## src/rtl/pong_if.sv

```systemverilog
// Game-engine I/O bundle: player controls and frame strobe in, game state out.
// The engine uses the slave view; whatever drives controls and consumes the
// state (VGA renderer, input front end, testbench) uses the master view.
interface pong_if #(
    parameter int W = 10
);
    logic         tick;
    logic         start;
    logic         l_up;
    logic         l_dn;
    logic         r_up;
    logic         r_dn;
    logic [W-1:0] ball_x;
    logic [W-1:0] ball_y;
    logic [W-1:0] l_pos;
    logic [W-1:0] r_pos;
    logic [3:0]   score_l;
    logic [3:0]   score_r;
    logic [1:0]   level;
    logic         game_over;

    modport master (
        output tick, start, l_up, l_dn, r_up, r_dn,
        input  ball_x, ball_y, l_pos, r_pos, score_l, score_r, level, game_over
    );

    modport slave (
        input  tick, start, l_up, l_dn, r_up, r_dn,
        output ball_x, ball_y, l_pos, r_pos, score_l, score_r, level, game_over
    );
endinterface

```

## src/rtl/pong_engine.sv

```systemverilog
// Two-player Pong engine. Owns ball, paddles, scores, speed level and match
// state; advances once per frame strobe (tick) on dclk. Speed levels are a
// per-tick step size rather than separate clocks. All outputs are registered.
module pong_engine #(
    parameter int W           = 10,
    parameter int X_MIN       = 204,
    parameter int X_MAX       = 729,
    parameter int Y_MIN       = 86,
    parameter int Y_MAX       = 456,
    parameter int PAD_LX      = 219,
    parameter int PAD_RX      = 714,
    parameter int PAD_H       = 100,
    parameter int PAD_STEP    = 2,
    parameter int WIN_SCORE   = 9,
    parameter int LEVEL_PTS   = 3,
    parameter int SERVE_TICKS = 60
) (
    input  logic  dclk,
    input  logic  clr,
    pong_if.slave bus
);

    // Two guard bits so coordinate +/- step never wraps before clamping.
    localparam int SW = W + 2;
    localparam int CW = $clog2(SERVE_TICKS + 1);

    localparam int XC       = (X_MIN + X_MAX) / 2;
    localparam int YC       = (Y_MIN + Y_MAX) / 2;
    localparam int PAD_INIT = YC - PAD_H / 2;
    localparam int PAD_MAXT = Y_MAX - PAD_H;

    localparam logic [W-1:0] XC_W       = W'(XC);
    localparam logic [W-1:0] YC_W       = W'(YC);
    localparam logic [W-1:0] PAD_INIT_W = W'(PAD_INIT);
    localparam logic [W-1:0] Y_MIN_W    = W'(Y_MIN);
    localparam logic [W-1:0] Y_MAX_W    = W'(Y_MAX);
    localparam logic [W-1:0] PAD_LX_W   = W'(PAD_LX);
    localparam logic [W-1:0] PAD_RX_W   = W'(PAD_RX);

    localparam logic signed [SW-1:0] ONE_S    = SW'(1);
    localparam logic signed [SW-1:0] XMIN_S   = SW'(X_MIN);
    localparam logic signed [SW-1:0] XMAX_S   = SW'(X_MAX);
    localparam logic signed [SW-1:0] YMIN_S   = SW'(Y_MIN);
    localparam logic signed [SW-1:0] YMAX_S   = SW'(Y_MAX);
    localparam logic signed [SW-1:0] PADLX_S  = SW'(PAD_LX);
    localparam logic signed [SW-1:0] PADRX_S  = SW'(PAD_RX);
    localparam logic signed [SW-1:0] PADH_S   = SW'(PAD_H);
    localparam logic signed [SW-1:0] STEP_S   = SW'(PAD_STEP);
    localparam logic signed [SW-1:0] PADMAX_S = SW'(PAD_MAXT);

    localparam logic [3:0]    WIN_W   = 4'(WIN_SCORE);
    localparam logic [CW-1:0] SRV_END = CW'(SERVE_TICKS - 1);

    typedef enum logic [2:0] {
        S_IDLE,
        S_SERVE,
        S_PLAY,
        S_POINT,
        S_OVER
    } state_t;

    state_t state, state_nxt;

    logic [W-1:0]  x_q, x_nxt;
    logic [W-1:0]  y_q, y_nxt;
    logic [W-1:0]  lp_q, lp_nxt;
    logic [W-1:0]  rp_q, rp_nxt;
    logic          dx_q, dx_nxt;   // 1 = moving right
    logic          dy_q, dy_nxt;   // 1 = moving down
    logic [3:0]    sl_q, sl_nxt;
    logic [3:0]    sr_q, sr_nxt;
    logic [1:0]    lvl_q, lvl_nxt;
    logic [CW-1:0] cnt_q, cnt_nxt;
    logic          over_q;

    logic signed [SW-1:0] xs, ys, lps, rps, spd, nx, ny;
    logic                 hit_l, hit_r;

    // Paddle step with clamping to the playfield; opposing buttons cancel.
    function automatic logic [W-1:0] pad_move(input logic [W-1:0] pos,
                                              input logic up, input logic dn);
        logic signed [SW-1:0] p;
        p = signed'(SW'(pos));
        if (up && !dn)
            p = p - STEP_S;
        else if (dn && !up)
            p = p + STEP_S;
        if (p < YMIN_S)
            p = YMIN_S;
        else if (p > PADMAX_S)
            p = PADMAX_S;
        return p[W-1:0];
    endfunction

    // Score increment saturating at the winning score.
    function automatic logic [3:0] sat_score(input logic [3:0] s);
        return (s >= WIN_W) ? WIN_W : s + 4'd1;
    endfunction

    // Speed level from total points, capped at 3.
    function automatic logic [1:0] calc_level(input logic [3:0] a, input logic [3:0] b);
        logic [4:0] tot;
        logic [4:0] q;
        tot = {1'b0, a} + {1'b0, b};
        q   = tot / 5'(LEVEL_PTS);
        return (q > 5'd3) ? 2'd3 : q[1:0];
    endfunction

    // Match state register.
    always_ff @(posedge dclk or posedge clr) begin
        if (clr)
            state <= S_IDLE;
        else
            state <= state_nxt;
    end

    // Next-state, ball kinematics, scoring and paddle motion.
    always_comb begin
        state_nxt = state;
        x_nxt     = x_q;
        y_nxt     = y_q;
        lp_nxt    = lp_q;
        rp_nxt    = rp_q;
        dx_nxt    = dx_q;
        dy_nxt    = dy_q;
        sl_nxt    = sl_q;
        sr_nxt    = sr_q;
        lvl_nxt   = lvl_q;
        cnt_nxt   = cnt_q;

        xs    = signed'(SW'(x_q));
        ys    = signed'(SW'(y_q));
        lps   = signed'(SW'(lp_q));
        rps   = signed'(SW'(rp_q));
        spd   = signed'(SW'(lvl_q)) + ONE_S;
        nx    = dx_q ? xs + spd : xs - spd;
        ny    = dy_q ? ys + spd : ys - spd;
        // Paddle coverage uses the ball's and paddles' pre-tick positions.
        hit_l = (ys >= lps) && (ys < lps + PADH_S);
        hit_r = (ys >= rps) && (ys < rps + PADH_S);

        case (state)
            S_IDLE: begin
                if (bus.start) begin
                    state_nxt = S_SERVE;
                    cnt_nxt   = '0;
                    lvl_nxt   = calc_level(sl_q, sr_q);
                end
            end
            S_SERVE: begin
                if (bus.tick) begin
                    if (cnt_q == SRV_END) begin
                        state_nxt = S_PLAY;
                        cnt_nxt   = '0;
                    end else begin
                        cnt_nxt = cnt_q + 1'b1;
                    end
                end
            end
            S_PLAY: begin
                if (bus.tick) begin
                    if (ny <= YMIN_S) begin
                        y_nxt  = Y_MIN_W;
                        dy_nxt = 1'b1;
                    end else if (ny >= YMAX_S) begin
                        y_nxt  = Y_MAX_W;
                        dy_nxt = 1'b0;
                    end else begin
                        y_nxt = ny[W-1:0];
                    end
                    // A miss leaves dx unchanged, so the next serve heads
                    // toward the player who just conceded.
                    if (!dx_q) begin
                        if (xs > PADLX_S && nx <= PADLX_S && hit_l) begin
                            x_nxt  = PAD_LX_W;
                            dx_nxt = 1'b1;
                        end else if (nx <= XMIN_S) begin
                            sr_nxt    = sat_score(sr_q);
                            state_nxt = S_POINT;
                            x_nxt     = XC_W;
                            y_nxt     = YC_W;
                        end else begin
                            x_nxt = nx[W-1:0];
                        end
                    end else begin
                        if (xs < PADRX_S && nx >= PADRX_S && hit_r) begin
                            x_nxt  = PAD_RX_W;
                            dx_nxt = 1'b0;
                        end else if (nx >= XMAX_S) begin
                            sl_nxt    = sat_score(sl_q);
                            state_nxt = S_POINT;
                            x_nxt     = XC_W;
                            y_nxt     = YC_W;
                        end else begin
                            x_nxt = nx[W-1:0];
                        end
                    end
                end
            end
            S_POINT: begin
                if (bus.tick) begin
                    if (sl_q == WIN_W || sr_q == WIN_W) begin
                        state_nxt = S_OVER;
                    end else begin
                        state_nxt = S_SERVE;
                        cnt_nxt   = '0;
                        lvl_nxt   = calc_level(sl_q, sr_q);
                    end
                end
            end
            S_OVER: begin
                if (bus.start) begin
                    state_nxt = S_IDLE;
                    sl_nxt    = '0;
                    sr_nxt    = '0;
                    lvl_nxt   = '0;
                    dx_nxt    = 1'b1;
                end
            end
            default: state_nxt = S_IDLE;
        endcase

        if (bus.tick && state != S_OVER) begin
            lp_nxt = pad_move(lp_q, bus.l_up, bus.l_dn);
            rp_nxt = pad_move(rp_q, bus.r_up, bus.r_dn);
        end
    end

    // Game datapath registers; a clear restores the whole power-on picture.
    always_ff @(posedge dclk or posedge clr) begin
        if (clr) begin
            x_q    <= XC_W;
            y_q    <= YC_W;
            lp_q   <= PAD_INIT_W;
            rp_q   <= PAD_INIT_W;
            dx_q   <= 1'b1;
            dy_q   <= 1'b1;
            sl_q   <= '0;
            sr_q   <= '0;
            lvl_q  <= '0;
            cnt_q  <= '0;
            over_q <= 1'b0;
        end else begin
            x_q    <= x_nxt;
            y_q    <= y_nxt;
            lp_q   <= lp_nxt;
            rp_q   <= rp_nxt;
            dx_q   <= dx_nxt;
            dy_q   <= dy_nxt;
            sl_q   <= sl_nxt;
            sr_q   <= sr_nxt;
            lvl_q  <= lvl_nxt;
            cnt_q  <= cnt_nxt;
            over_q <= (state_nxt == S_OVER);
        end
    end

    assign bus.ball_x    = x_q;
    assign bus.ball_y    = y_q;
    assign bus.l_pos     = lp_q;
    assign bus.r_pos     = rp_q;
    assign bus.score_l   = sl_q;
    assign bus.score_r   = sr_q;
    assign bus.level     = lvl_q;
    assign bus.game_over = over_q;

endmodule
```

## src/flat_wrapper.sv

```systemverilog
// flat-port wrapper written by rule: the top's interface ports become plain ports
module pong_engine_flat 
#(
    parameter int W           = 10,
    parameter int X_MIN       = 204,
    parameter int X_MAX       = 729,
    parameter int Y_MIN       = 86,
    parameter int Y_MAX       = 456,
    parameter int PAD_LX      = 219,
    parameter int PAD_RX      = 714,
    parameter int PAD_H       = 100,
    parameter int PAD_STEP    = 2,
    parameter int WIN_SCORE   = 9,
    parameter int LEVEL_PTS   = 3,
    parameter int SERVE_TICKS = 60
)
  (dclk, clr, bus_tick, bus_start, bus_l_up, bus_l_dn, bus_r_up, bus_r_dn, bus_ball_x, bus_ball_y, bus_l_pos, bus_r_pos, bus_score_l, bus_score_r, bus_level, bus_game_over);
  pong_if #(.W(W)) bus_i ();
  input  logic dclk;
  input  logic clr;
  input wire logic [$bits(bus_i.tick)-1:0] bus_tick;
  input wire logic [$bits(bus_i.start)-1:0] bus_start;
  input wire logic [$bits(bus_i.l_up)-1:0] bus_l_up;
  input wire logic [$bits(bus_i.l_dn)-1:0] bus_l_dn;
  input wire logic [$bits(bus_i.r_up)-1:0] bus_r_up;
  input wire logic [$bits(bus_i.r_dn)-1:0] bus_r_dn;
  output wire logic [$bits(bus_i.ball_x)-1:0] bus_ball_x;
  output wire logic [$bits(bus_i.ball_y)-1:0] bus_ball_y;
  output wire logic [$bits(bus_i.l_pos)-1:0] bus_l_pos;
  output wire logic [$bits(bus_i.r_pos)-1:0] bus_r_pos;
  output wire logic [$bits(bus_i.score_l)-1:0] bus_score_l;
  output wire logic [$bits(bus_i.score_r)-1:0] bus_score_r;
  output wire logic [$bits(bus_i.level)-1:0] bus_level;
  output wire logic [$bits(bus_i.game_over)-1:0] bus_game_over;
  assign bus_i.tick = bus_tick;
  assign bus_i.start = bus_start;
  assign bus_i.l_up = bus_l_up;
  assign bus_i.l_dn = bus_l_dn;
  assign bus_i.r_up = bus_r_up;
  assign bus_i.r_dn = bus_r_dn;
  assign bus_ball_x = bus_i.ball_x;
  assign bus_ball_y = bus_i.ball_y;
  assign bus_l_pos = bus_i.l_pos;
  assign bus_r_pos = bus_i.r_pos;
  assign bus_score_l = bus_i.score_l;
  assign bus_score_r = bus_i.score_r;
  assign bus_level = bus_i.level;
  assign bus_game_over = bus_i.game_over;
  pong_engine #(.W(W), .X_MIN(X_MIN), .X_MAX(X_MAX), .Y_MIN(Y_MIN), .Y_MAX(Y_MAX), .PAD_LX(PAD_LX), .PAD_RX(PAD_RX), .PAD_H(PAD_H), .PAD_STEP(PAD_STEP), .WIN_SCORE(WIN_SCORE), .LEVEL_PTS(LEVEL_PTS), .SERVE_TICKS(SERVE_TICKS)) u_core (.dclk(dclk), .clr(clr), .bus(bus_i));
endmodule
```

## config.mk

```make
export PLATFORM = ihp-sg13g2
export DESIGN_NAME = pong_engine_flat
export DESIGN_NICKNAME = d
export VERILOG_FILES = /design/src/rtl/pong_if.sv /design/src/rtl/pong_engine.sv /design/src/flat_wrapper.sv
export SDC_FILE = /design/constraint.sdc
export NUM_CORES = 1
export LEC_CHECK = 0
export BUFFER_PORTS_ARGS = -buffer_cell sg13g2_buf_2
export CAP_MARGIN = 20
export CORE_UTILIZATION = 45
export DETAILED_ROUTE_END_ITERATION = 12
export PLACE_DENSITY = 0.62
export SYNTH_ARGS = -nofsm -noshare
export SYNTH_HDL_FRONTEND = slang
export SYNTH_SLANG_ARGS = --single-unit
```

## constraint.sdc

```tcl
create_clock -name dclk -period 3.5 [get_ports dclk]
set_clock_uncertainty 0.15 [all_clocks]
set_input_delay 1.05 -clock dclk [delete_from_list [all_inputs] [get_ports dclk]]
set_output_delay 1.05 -clock dclk [all_outputs]
set_load 0.05 [all_outputs]
```

==> results_dict.tcl, run 1 <==
set metrics [dict create \
    hp-start "u_core.cnt_q[5]" \
    rrSetupSlack_ns 0.82 \
    relSlewSlack_pct 83.7 \
    max-cap-violations 0 \
    crit_chain "buf_2 -> buf_1 -> nor2_1 -> o21ai_1 -> nand2_1 -> xnor2_1 -> a221oi_1 -> o21ai_1 -> a22oi_1 -> buf_1 -> buf_1 -> a21oi_1 -> nand2b_1 -> o21ai_1" \
    drv_fanout 1 \
    drc 0 \
    htreeDepth 4 \
    ys_ff_latch 58 \
    worstMarginPinSlew_ns 0.408 \
    reg2reg_to "u_core.bus.ball_y[7]" \
    crit_fanout 8 \
    r2r_cells 14 \
    max_stage_delay_ns 0.35 \
    dpl.hpwl_mm 20.1 \
    yosys_most_used_dff "dfrbpq_1" \
    die_w_um 193 \
    nWellTaps 0 \
    max_freq_mhz 373 \
    start_util_pct 46.1 \
    setup_viol 0 \
    finalHoldViolations 0 \
    num_rows 41 \
    routedWlPerCell_um 24.5 \
    clock-sinks 58 \
    crit_path_end_kind "register" \
    power_density_nw_per_um2 234 \
    synth_area_um2 11200 \
    slew_violations 0 \
    antenna_cells 0 \
    place.gp.congestion 0.510 \
    synthTopCellsByArea "dfrbpq_1 25%, o21ai_1 8.9%, a21oi_1 6.3%" \
    cts_setup_buffers 0 \
    cts.reportedPaths.clkPinSlew_ns 0.03 \
    p_leak_nw 803 \
    clk_path_buf_depth 2 \
    postCtsHoldBufs 0 \
    vdd_drop_max_mv 5.51 \
    overflow 0 \
    firstDrtPassIters 5 \
    antenna_found_initial 0 \
    rsz0062_at_grt "no" \
    cts_tree "built" \
    setup_tns_ns 0 \
    ys_top_cells_by_count "110 x o21ai_1, 89 x nor2_1, 82 x nand2_1" \
    grt_usage_pct 9.28 \
    min_path_cells 2 \
    r2r_start "u_core.bus.level[1]" \
    fin_area_um2 12300 \
    antenna_left 0 \
    clock_latency_ns 0.30 \
    grt_pass1_vias 6674 \
    pin_count 59 \
    dpl-instance-area_um2 11500 \
    fillers 1543 \
    dr.first_iter.drc_count 427 \
    yosysSeqAreaShare_pct 25.3 \
    critPathSlowestCell "a22oi_1" \
    die_height_um 193 \
    drive_above_1_share_pct 8.45 \
    grt_pass1_wl_mm 40.9 \
    numCtsBuffers 17 \
    yosysUniqueCellTypes 37 \
    coreArea_um2 24400 \
    path_class "reg -> reg" \
    vias_per_cell 6.65 \
    ctsResizeCount 0 \
    area_growth_pct 9.44 \
    yosysMostFrequentCell "o21ai_1" \
    hold_class "reg -> reg" \
    total_power_mw 2.88 \
    fin_crit_sh_pct 76.6 \
    worstHoldEndpoint "u_core.cnt_q[5]" \
    vias 6843 \
    wirelength_mm 25.3 \
    syn_area_per_cell_um2 11.7 \
    grt_max_degree 17 \
    yosys.area.top_type "dfrbpq_1" \
    syn_inst 963 \
    ys_warn_count 1 \
    clockRootBuffer "buf_8" \
    io_buffer_count 55 \
    violations "max-fanout violations" \
    cp.arrival_ns 2.70 \
    outcome "complete, but fails checks" \
    cp-start-kind "register" \
    nets 1033 \
    crit_required_ns 3.52 \
    synth_top_area_share_pct 25.3 \
    fin_crit_ns 2.68 \
    dieArea_um2 37300 \
]
## where the power goes
group,internal [mW],switching (mW)
logic,0.324,0.562
registers,0.967,0.0651
clock network,0.688,0.268
total,1.98,0.895
## area by class of cell
cell class                      instances  area (µm²)  area share, %
Clock buffer                           17         749           6.09
Clock inverter                          6        32.7          0.265
Inverter                               60         328           2.67
Multi-Input combinational cell        750        7250           58.9
Sequential cell                        58        2840           23.1
Tie cell                                3        21.8          0.177
Timing Repair Buffer                  135        1080           8.80
## logic make-up after synthesis
kind of cell	count (synthesis)	share of synthesized area, %
XOR/XNOR	17	2.20
flip-flops	58	25.3
buffers and inverters	154	10.2
AO/OA/AOI/OAI	281	25.6
other	1	0.0646
AND/OR/NAND/NOR	440	34.8
multiplexers	12	1.94
## through the flow
step / utilization, % / worst slack [ns] / hold WS [ns] / cells
after floorplan: - / 0.981 / 0.128 / 965
after global placement: 47.2 / 0.783 / 0.149 / 1006
after detailed placement: 47.2 / 0.757 / 0.151 / 1006
after CTS: 50.4 / 0.862 / 0.164 / 1029
after global routing: 50.4 / 0.610 / 0.184 / 1029
final: 50.4 / 0.818 / 0.157 / 1029
## critical path, delay by kind of cell, from the launching register on
kind	cells	cell delay, ns
AOI/OAI and AO/OA	6	0.99
buffers and inverters	4	0.68
DFF	1	0.24
and+or+nand+nor	3	0.35
xor gates and xnor gates	1	0.14
## worst max-delay path by stage
stage,from,to,cells after the start
after floorplan,bus_l_dn,u_core.bus.l_pos[1],11
after global placement,bus_r_dn,u_core.bus.r_pos[3],12
after detailed placement,bus_r_dn,u_core.bus.r_pos[1],12
after CTS,u_core.bus.level[1],u_core.bus.ball_y[7],14
after global routing,u_core.bus.level[1],u_core.bus.ball_y[7],14
final,u_core.bus.level[1],u_core.bus.ball_y[7],14
## state kept, by name, summed over array words and instances (netlist names), 2 cells and up
signal	cells
u_core.bus.score_r	4
u_core.bus.r_pos	9
u_core.state	2
u_core.bus.score_l	4
u_core.bus.ball_y	9
u_core.bus.level	2
u_core.cnt_q	6
u_core.bus.ball_x	10
u_core.bus.l_pos	9
## layout by cell type (no fill, tap or decap), drive strengths merged, types with 38 or more instances in the layout
cell type and count:
a21o 38, a21oi 79, buf 152, dfrbpq 58, inv 66, nand2 84
nand3 49, nor2 92, nor3 47, o21ai 110
## layer usage
layer	wire length, µm	track usage [%]	share of wire, %
Metal3	11800	15.3	47
Metal4	909	0	3.6
Metal5	12	0	0.048
Metal2	12500	22.5	50
(Power assumes the default switching activity.)
==> run 2, diff against run 1 <==
--- a/config.mk
+++ b/config.mk
@@ -5,11 +5,12 @@
 export SDC_FILE = /design/constraint.sdc
 export NUM_CORES = 1
 export LEC_CHECK = 0
+export ABC_AREA = 1
 export BUFFER_PORTS_ARGS = -buffer_cell sg13g2_buf_2
 export CAP_MARGIN = 20
 export CORE_UTILIZATION = 45
 export DETAILED_ROUTE_END_ITERATION = 12
-export PLACE_DENSITY = 0.62
+export PLACE_DENSITY = 0.65
 export SYNTH_ARGS = -nofsm -noshare
 export SYNTH_HDL_FRONTEND = slang
 export SYNTH_SLANG_ARGS = --single-unit
==> constraint.sdc (replaced) <==
create_clock -name dclk -period 2.2 [get_ports dclk]
set_clock_uncertainty 0.15 [all_clocks]
set_input_delay 0.66 -clock dclk [delete_from_list [all_inputs] [get_ports dclk]]
set_output_delay 0.66 -clock dclk [all_outputs]
set_load 0.05 [all_outputs]
==> run 2 against run 1 <==
The run still ends with max-fanout violations unresolved. Non-clock buffer count grew 1. Highest routed layer unchanged. Final cell count shrank 7.6%. Die area shrank 14%. Flip-flop and latch count is the same. Sequential share of layout area grew 2.8 points. Synthesized cell count shrank 15%. Wire length shrank 19%. Via count shrank 19%. Core utilization grew 4.3 points. Combinational power grew to 2.5 times the previous value. First-iteration DRC count grew 1.9%. Setup slack lost 0.73 ns. Largest power group is now combinational logic.
==> results_dict.tcl, run 2 <==
set metrics [dict create \
    total_power_mw 5.66 \
    clock_latency_ns 0.29 \
    grt_max_degree 17 \
    ys_warn_count 1 \
    crit_chain "buf_2 -> inv_1 -> nor2_1 -> inv_1 -> nor2_2 -> buf_1 -> nand2_1 -> nand2b_1 -> nor2_1 -> a21oi_2 -> nand2b_1 -> nand2b_1 -> a21oi_1 -> nand2b_1 -> a21oi_1 -> a21oi_1 -> and2_2 -> nand3_1 -> o21ai_1" \
    ys_top_cells_by_count "189 x nand2_1, 115 x inv_1, 80 x nor2_1" \
    p_comb_share_pct 40.0 \
    dieArea_um2 32000 \
    grt-busiest-layer "Metal2" \
    nWellTaps 0 \
    use_metal3_pct 13.6 \
    drive_above_1_share_pct 15.1 \
    routedWlPerCell_um 21.5 \
    path_class "in -> reg" \
    antenna_left 0 \
    clock-sinks 58 \
    drv_fanout 1 \
    vias_per_cell 5.80 \
    yosysUniqueCellTypes 33 \
    dpl.hpwl_mm 15.9 \
    hold_class "reg -> reg" \
    place.gp.congestion 0.473 \
    yosys_most_used_dff "dfrbpq_1" \
    outcome "complete, but fails checks" \
    reg2reg_to "u_core.bus.ball_y[8]" \
    drc 0 \
    mostFrequentLayoutCells "188 x nand2_1, 119 x inv_1, 76 x nor2_1, 74 x o21ai_1, 71 x buf_1" \
    grt_usage_pct 8.83 \
    worstMarginPinSlew_ns 0.298 \
    grt_use_metal2_pct 22.5 \
    worstHoldEndpoint "u_core.cnt_q[1]" \
    numCtsBuffers 17 \
    max_stage_delay_ns 0.15 \
    place_inst 907 \
    vdd_drop_max_mv 19.0 \
    r2r_cells 19 \
    cts_tree "built" \
    io_buffer_count 55 \
    r2r_start "u_core.bus.level[1]" \
    pin_count 59 \
    syn_area_per_cell_um2 11.3 \
    antenna_found_initial 0 \
    seqPwrFrac_pct 32.8 \
    syn_inst 822 \
    vias 5520 \
    whs_ns 0.135 \
    coreArea_um2 20100 \
    start_util_pct 46.5 \
    largest_reg_flops 10 \
    synth_area_um2 9330 \
    clock_power_share_pct 27.2 \
    dr.first_iter.drc_count 435 \
    crit_required_ns 2.20 \
    die_w_um 179 \
    metal4_usage_pct 0.225 \
    wirelength_mm 20.5 \
    layout.cells.most_common "nand2_1" \
    netSwitchingFraction_pct 36.1 \
    clockRootBuffer "buf_8" \
    yosysSeqAreaShare_pct 30.5 \
    nets 955 \
    crit_path_end_kind "register" \
    cpMostUsedCell "nand2b_1" \
    finalHoldViolations 0 \
    finalNonFillerCells 951 \
    hp-start "u_core.cnt_q[1]" \
    clk_path_buf_depth 2 \
    postCtsHoldBufs 0 \
    htreeDepth 4 \
    setup_viol 0 \
    max-cap-violations 0 \
    critPathSlowestCell "and2_2" \
    intPower_mw 3.61 \
    fin_crit_ns 2.11 \
    power_density_nw_per_um2 515 \
    synth_top_area_share_pct 30.5 \
    yosys.area.top_type "dfrbpq_1" \
    synthTopCellsByArea "dfrbpq_1 30%, nand2_1 15%, o21ai_1 7.2%" \
    num_rows 37 \
    relSlewSlack_pct 88.1 \
    rrSetupSlack_ns 0.11 \
    max_freq_mhz 474 \
    grt_pass1_wl_mm 32.9 \
    slew_violations 0 \
    grt_pass1_vias 5426 \
    cp.arrival_ns 2.11 \
    fin_crit_sh_pct 96.0 \
    p_leak_nw 618 \
    p_switching_mw 2.04 \
    min_path_cells 2 \
    ys_ff_latch 58 \
    firstDrtPassIters 4 \
    area_growth_pct 17.7 \
    crit_fanout 4 \
    cts.reportedPaths.clkPinSlew_ns 0.03 \
    yosysMostFrequentCell "nand2_1" \
    cp-start-kind "input pin" \
    postLayoutCoreUtil_pct 54.7 \
    violations "max-fanout violations" \
    antenna_cells 0 \
    die_height_um 179 \
    overflow 0 \
]
==> run 2: changes by cell type after synthesis, sizes merged, moves of 22 or more <==
cell,previous run,this run
a221oi,23,1
nand2,84,222
a21oi,79,40
nor3,47,10
inv,60,118
a21o,38,3
o21ai,110,74
nor2b,33,6
buf,94,32
==> run 2: cell families (layout without fill, tap and decap cells) <==
logic type	Yosys count	count (layout)	synth area share, %
compound gates	141	141	14.4
buf+inv	150	277	10.4
other cells	1	3	0.0778
simple gates	433	433	38.5
flops	58	58	30.5
xor+xnor	39	39	6.07
==> run 2: timing repair <==
item	CTS	global route
setup buffers	1	21
pin swaps	0	12
endpoints found under the setup margin	1	37
resized for setup	0	18
==> run 2: metal layers <==
layer,wire (µm),share of wire (%)
Metal2,10800,53
Metal3,8800,43
Metal4,887,4.3
Metal5,5,0.024
==> run 2: how the worst max path moves through the flow <==
stage	from	end	slack, ns
finish	bus_r_up	u_core.bus.r_pos[2]	0.09
CTS	u_core.bus.level[0]	u_core.bus.ball_x[5]	0.006
global placement	bus_r_up	u_core.bus.r_pos[0]	-0.08
global route	u_core.bus.level[1]	u_core.bus.ball_y[7]	-0.04
detailed placement	bus_r_up	u_core.bus.r_pos[2]	-0.21
floorplan	bus_r_up	u_core.bus.r_pos[6]	0.001
==> run 2: through the flow <==
step                      area [µm²]  worst slack [ns]  setup TNS [ns]
after floorplan                 9340           0.00147               0
after global routing           11000           -0.0425          -0.371
final                          11000            0.0884               0
after detailed placement        9970            -0.214           -1.48
after CTS                      10800           0.00613               0
after global placement          9970           -0.0796          -0.434
==> run 2: power groups by stage <==
stage	Clock (mW)	Combinational (mW)	Sequential [mW]
final	1.54	2.26	1.85
after global routing	1.62	2.51	1.88
after CTS	1.56	2.18	1.85
after detailed placement	0	2.15	1.87
after global placement	0	2.11	1.86
after floorplan	0	1.63	1.91
==> run 2: critical path, delay by kind of cell <==
kind,cells,cell delay (ns)
AND/OR/NAND/NOR,10,0.84
buffers and inverters,4,0.24
AO/OA/AOI/OAI,5,0.39
==> run 2: area by class of cell <==
cell class	count	area [µm²]
fillers	1227	9100
multi-input cells	613	5530
flip-flops and latches	58	2840
repair buffers	136	1140
clock buffers	17	749
inverters	118	651
clock inverters	6	32.7
tie cells	3	21.8
==> run 3, diff against run 2 <==
--- a/config.mk
+++ b/config.mk
@@ -8,6 +8,7 @@
 export ABC_AREA = 1
 export BUFFER_PORTS_ARGS = -buffer_cell sg13g2_buf_2
 export CAP_MARGIN = 20
+export CORE_ASPECT_RATIO = 1.5
 export CORE_UTILIZATION = 45
 export DETAILED_ROUTE_END_ITERATION = 12
 export PLACE_DENSITY = 0.65
==> run 3 against run 2 <==
Clock power about the same. Critical endpoint is now u_core.bus.ball_y[2]. Largest power group unchanged. The run still ends with max-fanout violations unresolved. Non-clock buffer count up 6. Core utilization down 0.32 points. Design area up 0.86%. Global-route usage down 0.057 points.
==> results_dict.tcl, run 3 (synthesis results as in run 2) <==
set metrics [dict create \
    largest_reg_flops 10 \
    hold_class "reg -> reg" \
    crit_path_end_kind "register" \
    power_density_nw_per_um2 514 \
    die_w_um 153 \
    dieArea_um2 32200 \
    worstMarginPinSlew_ns 0.256 \
    finalHoldViolations 0 \
    grt_pass1_wl_mm 33.1 \
    layout.cells.most_common "nand2_1" \
    wirelength_mm 20.9 \
    cts_tree "built" \
    fin_crit_ns 2.13 \
    rsz0062_at_grt "yes" \
    whs_ns 0.130 \
    antenna_left 0 \
    critPathLaunch "u_core.bus.level[0]" \
    cts.reportedPaths.clkPinSlew_ns 0.03 \
    crit_required_ns 2.22 \
    nets 961 \
    firstDrtPassIters 5 \
    fin_crit_sh_pct 96.9 \
    drc 0 \
    dpl-instance-area_um2 10000 \
    clock_latency_ns 0.30 \
    outcome "complete, but fails checks" \
    start_util_pct 45.8 \
    r2r_start "u_core.bus.level[0]" \
    total_power_mw 5.69 \
    io_buffer_count 55 \
    grt_usage_pct 8.77 \
    fin_area_um2 11100 \
    die_height_um 211 \
    numCtsBuffers 17 \
    fillers 1230 \
    coreArea_um2 20400 \
    place.gp.congestion 0.482 \
    violations "max-fanout violations" \
    area_growth_pct 18.7 \
    antenna_cells 0 \
    cp-start-kind "register" \
    clockRootBuffer "buf_8" \
    path_class "reg -> reg" \
    antenna_found_initial 0 \
    nWellTaps 0 \
    clk_path_buf_depth 2 \
    seqCellArea_um2 2840 \
    vdd_drop_max_mv 14.9 \
    crit_fanout 8 \
    drive_above_1_share_pct 16.0 \
    pin_count 59 \
    max-cap-violations 0 \
    grt_pass1_vias 5298 \
    multi_input_area_um2 5560 \
    dpl.hpwl_mm 16.7 \
    routedWlPerCell_um 21.8 \
    setup_tns_ns 0 \
    setup_viol 0 \
    hp-start "u_core.cnt_q[1]" \
    postCtsHoldBufs 0 \
    max_freq_mhz 469 \
    relSlewSlack_pct 89.8 \
    p_leak_nw 634 \
    slew_violations 0 \
    vias 5730 \
    drv_fanout 1 \
    vias_per_cell 5.99 \
    num_rows 46 \
    overflow 0 \
    grt_max_degree 17 \
    mostFrequentLayoutCells "183 x nand2_1, 120 x inv_1, 74 x nor2_1, 74 x o21ai_1, 73 x buf_1" \
    htreeDepth 4 \
    clock-sinks 58 \
    cp.arrival_ns 2.16 \
    dr.first_iter.drc_count 414 \
]
==> run 3: cell types whose count changed in the layout (fill, tap and decap cells not counted), sizes merged <==
cell and change:
buf +6
==> run 3: report_power, final <==
part	switching [mW]	total, mW	internal, mW
combinational	1.47	2.33	0.861
clock	0.415	1.51	1.09
sequential	0.174	1.86	1.68
==> run 3: path summary, 6_finish.rpt <==
check	end	slack, ns	depth (start not counted)
max in group asynchronous	u_core.bus.ball_y[1]	0.89	5
hold reg to reg	u_core.cnt_q[1]	0.13	2
min in group asynchronous	u_core.bus.score_r[1]	0.63	2
setup / recovery	u_core.bus.ball_y[2]	0.07	21
setup reg to reg	u_core.bus.ball_y[2]	0.07	21
hold / removal	u_core.cnt_q[1]	0.13	2
==> run 3: final cells by class <==
| type | count | area share, % |
|---|---|---|
| clock buffers | 17 | 6.77 |
| clock inverters | 6 | 0.295 |
| inverters | 118 | 5.87 |
| multi-input cells | 613 | 50.2 |
| flip-flops and latches | 58 | 25.7 |
| tie cells | 3 | 0.197 |
| repair buffers | 142 | 11.0 |
==> run 3: worst max-delay path, stage by stage (launching register included) <==
cell	delay, ns
dfrbpq_2	0.22
nand2_2	0.11
nand3_1	0.10
buf_1	0.10
nand2_2	0.07
nand2_2	0.04
nand2_2	0.07
nand2_2	0.05
nand4_1	0.16
nand2_1	0.09
nand2_1	0.06
nand2_1	0.06
nand2_2	0.08
nor2_2	0.08
nand2_2	0.05
nand2_2	0.07
nand2_2	0.05
nand3_1	0.04
buf_2	0.12
and2_1	0.12
nand2_1	0.08
nand2_1	0.04
==> run 3: through the flow <==
step / instances / utilization [%] / setup WS, ns
after floorplan: 824 / - / 0.00147
after global placement: 909 / 49.1 / -0.105
after detailed placement: 909 / 49.1 / -0.181
after CTS: 933 / 53.0 / 0.00509
after global routing: 957 / 54.4 / -0.0711
final: 957 / 54.4 / 0.0681
==> run 3: routing by layer <==
| metal | track usage, % | up-vias | wire, µm |
|---|---|---|---|
| Metal1 | - | 2942 | - |
| Metal2 | 24.6 | 2580 | 11800 |
| Metal3 | 11.9 | 208 | 7960 |
| Metal4 | 0.185 | 0 | 1110 |
| Metal5 | 0 | - | 0 |
==> run 3: timing repair <==
action                                 CTS  global route
pin swaps                                0            12
endpoints found under the hold margin    0             0
resized for setup                        0            20
setup endpoints to repair                2            37
setup buffers                            1            24
cloned                                   0             0
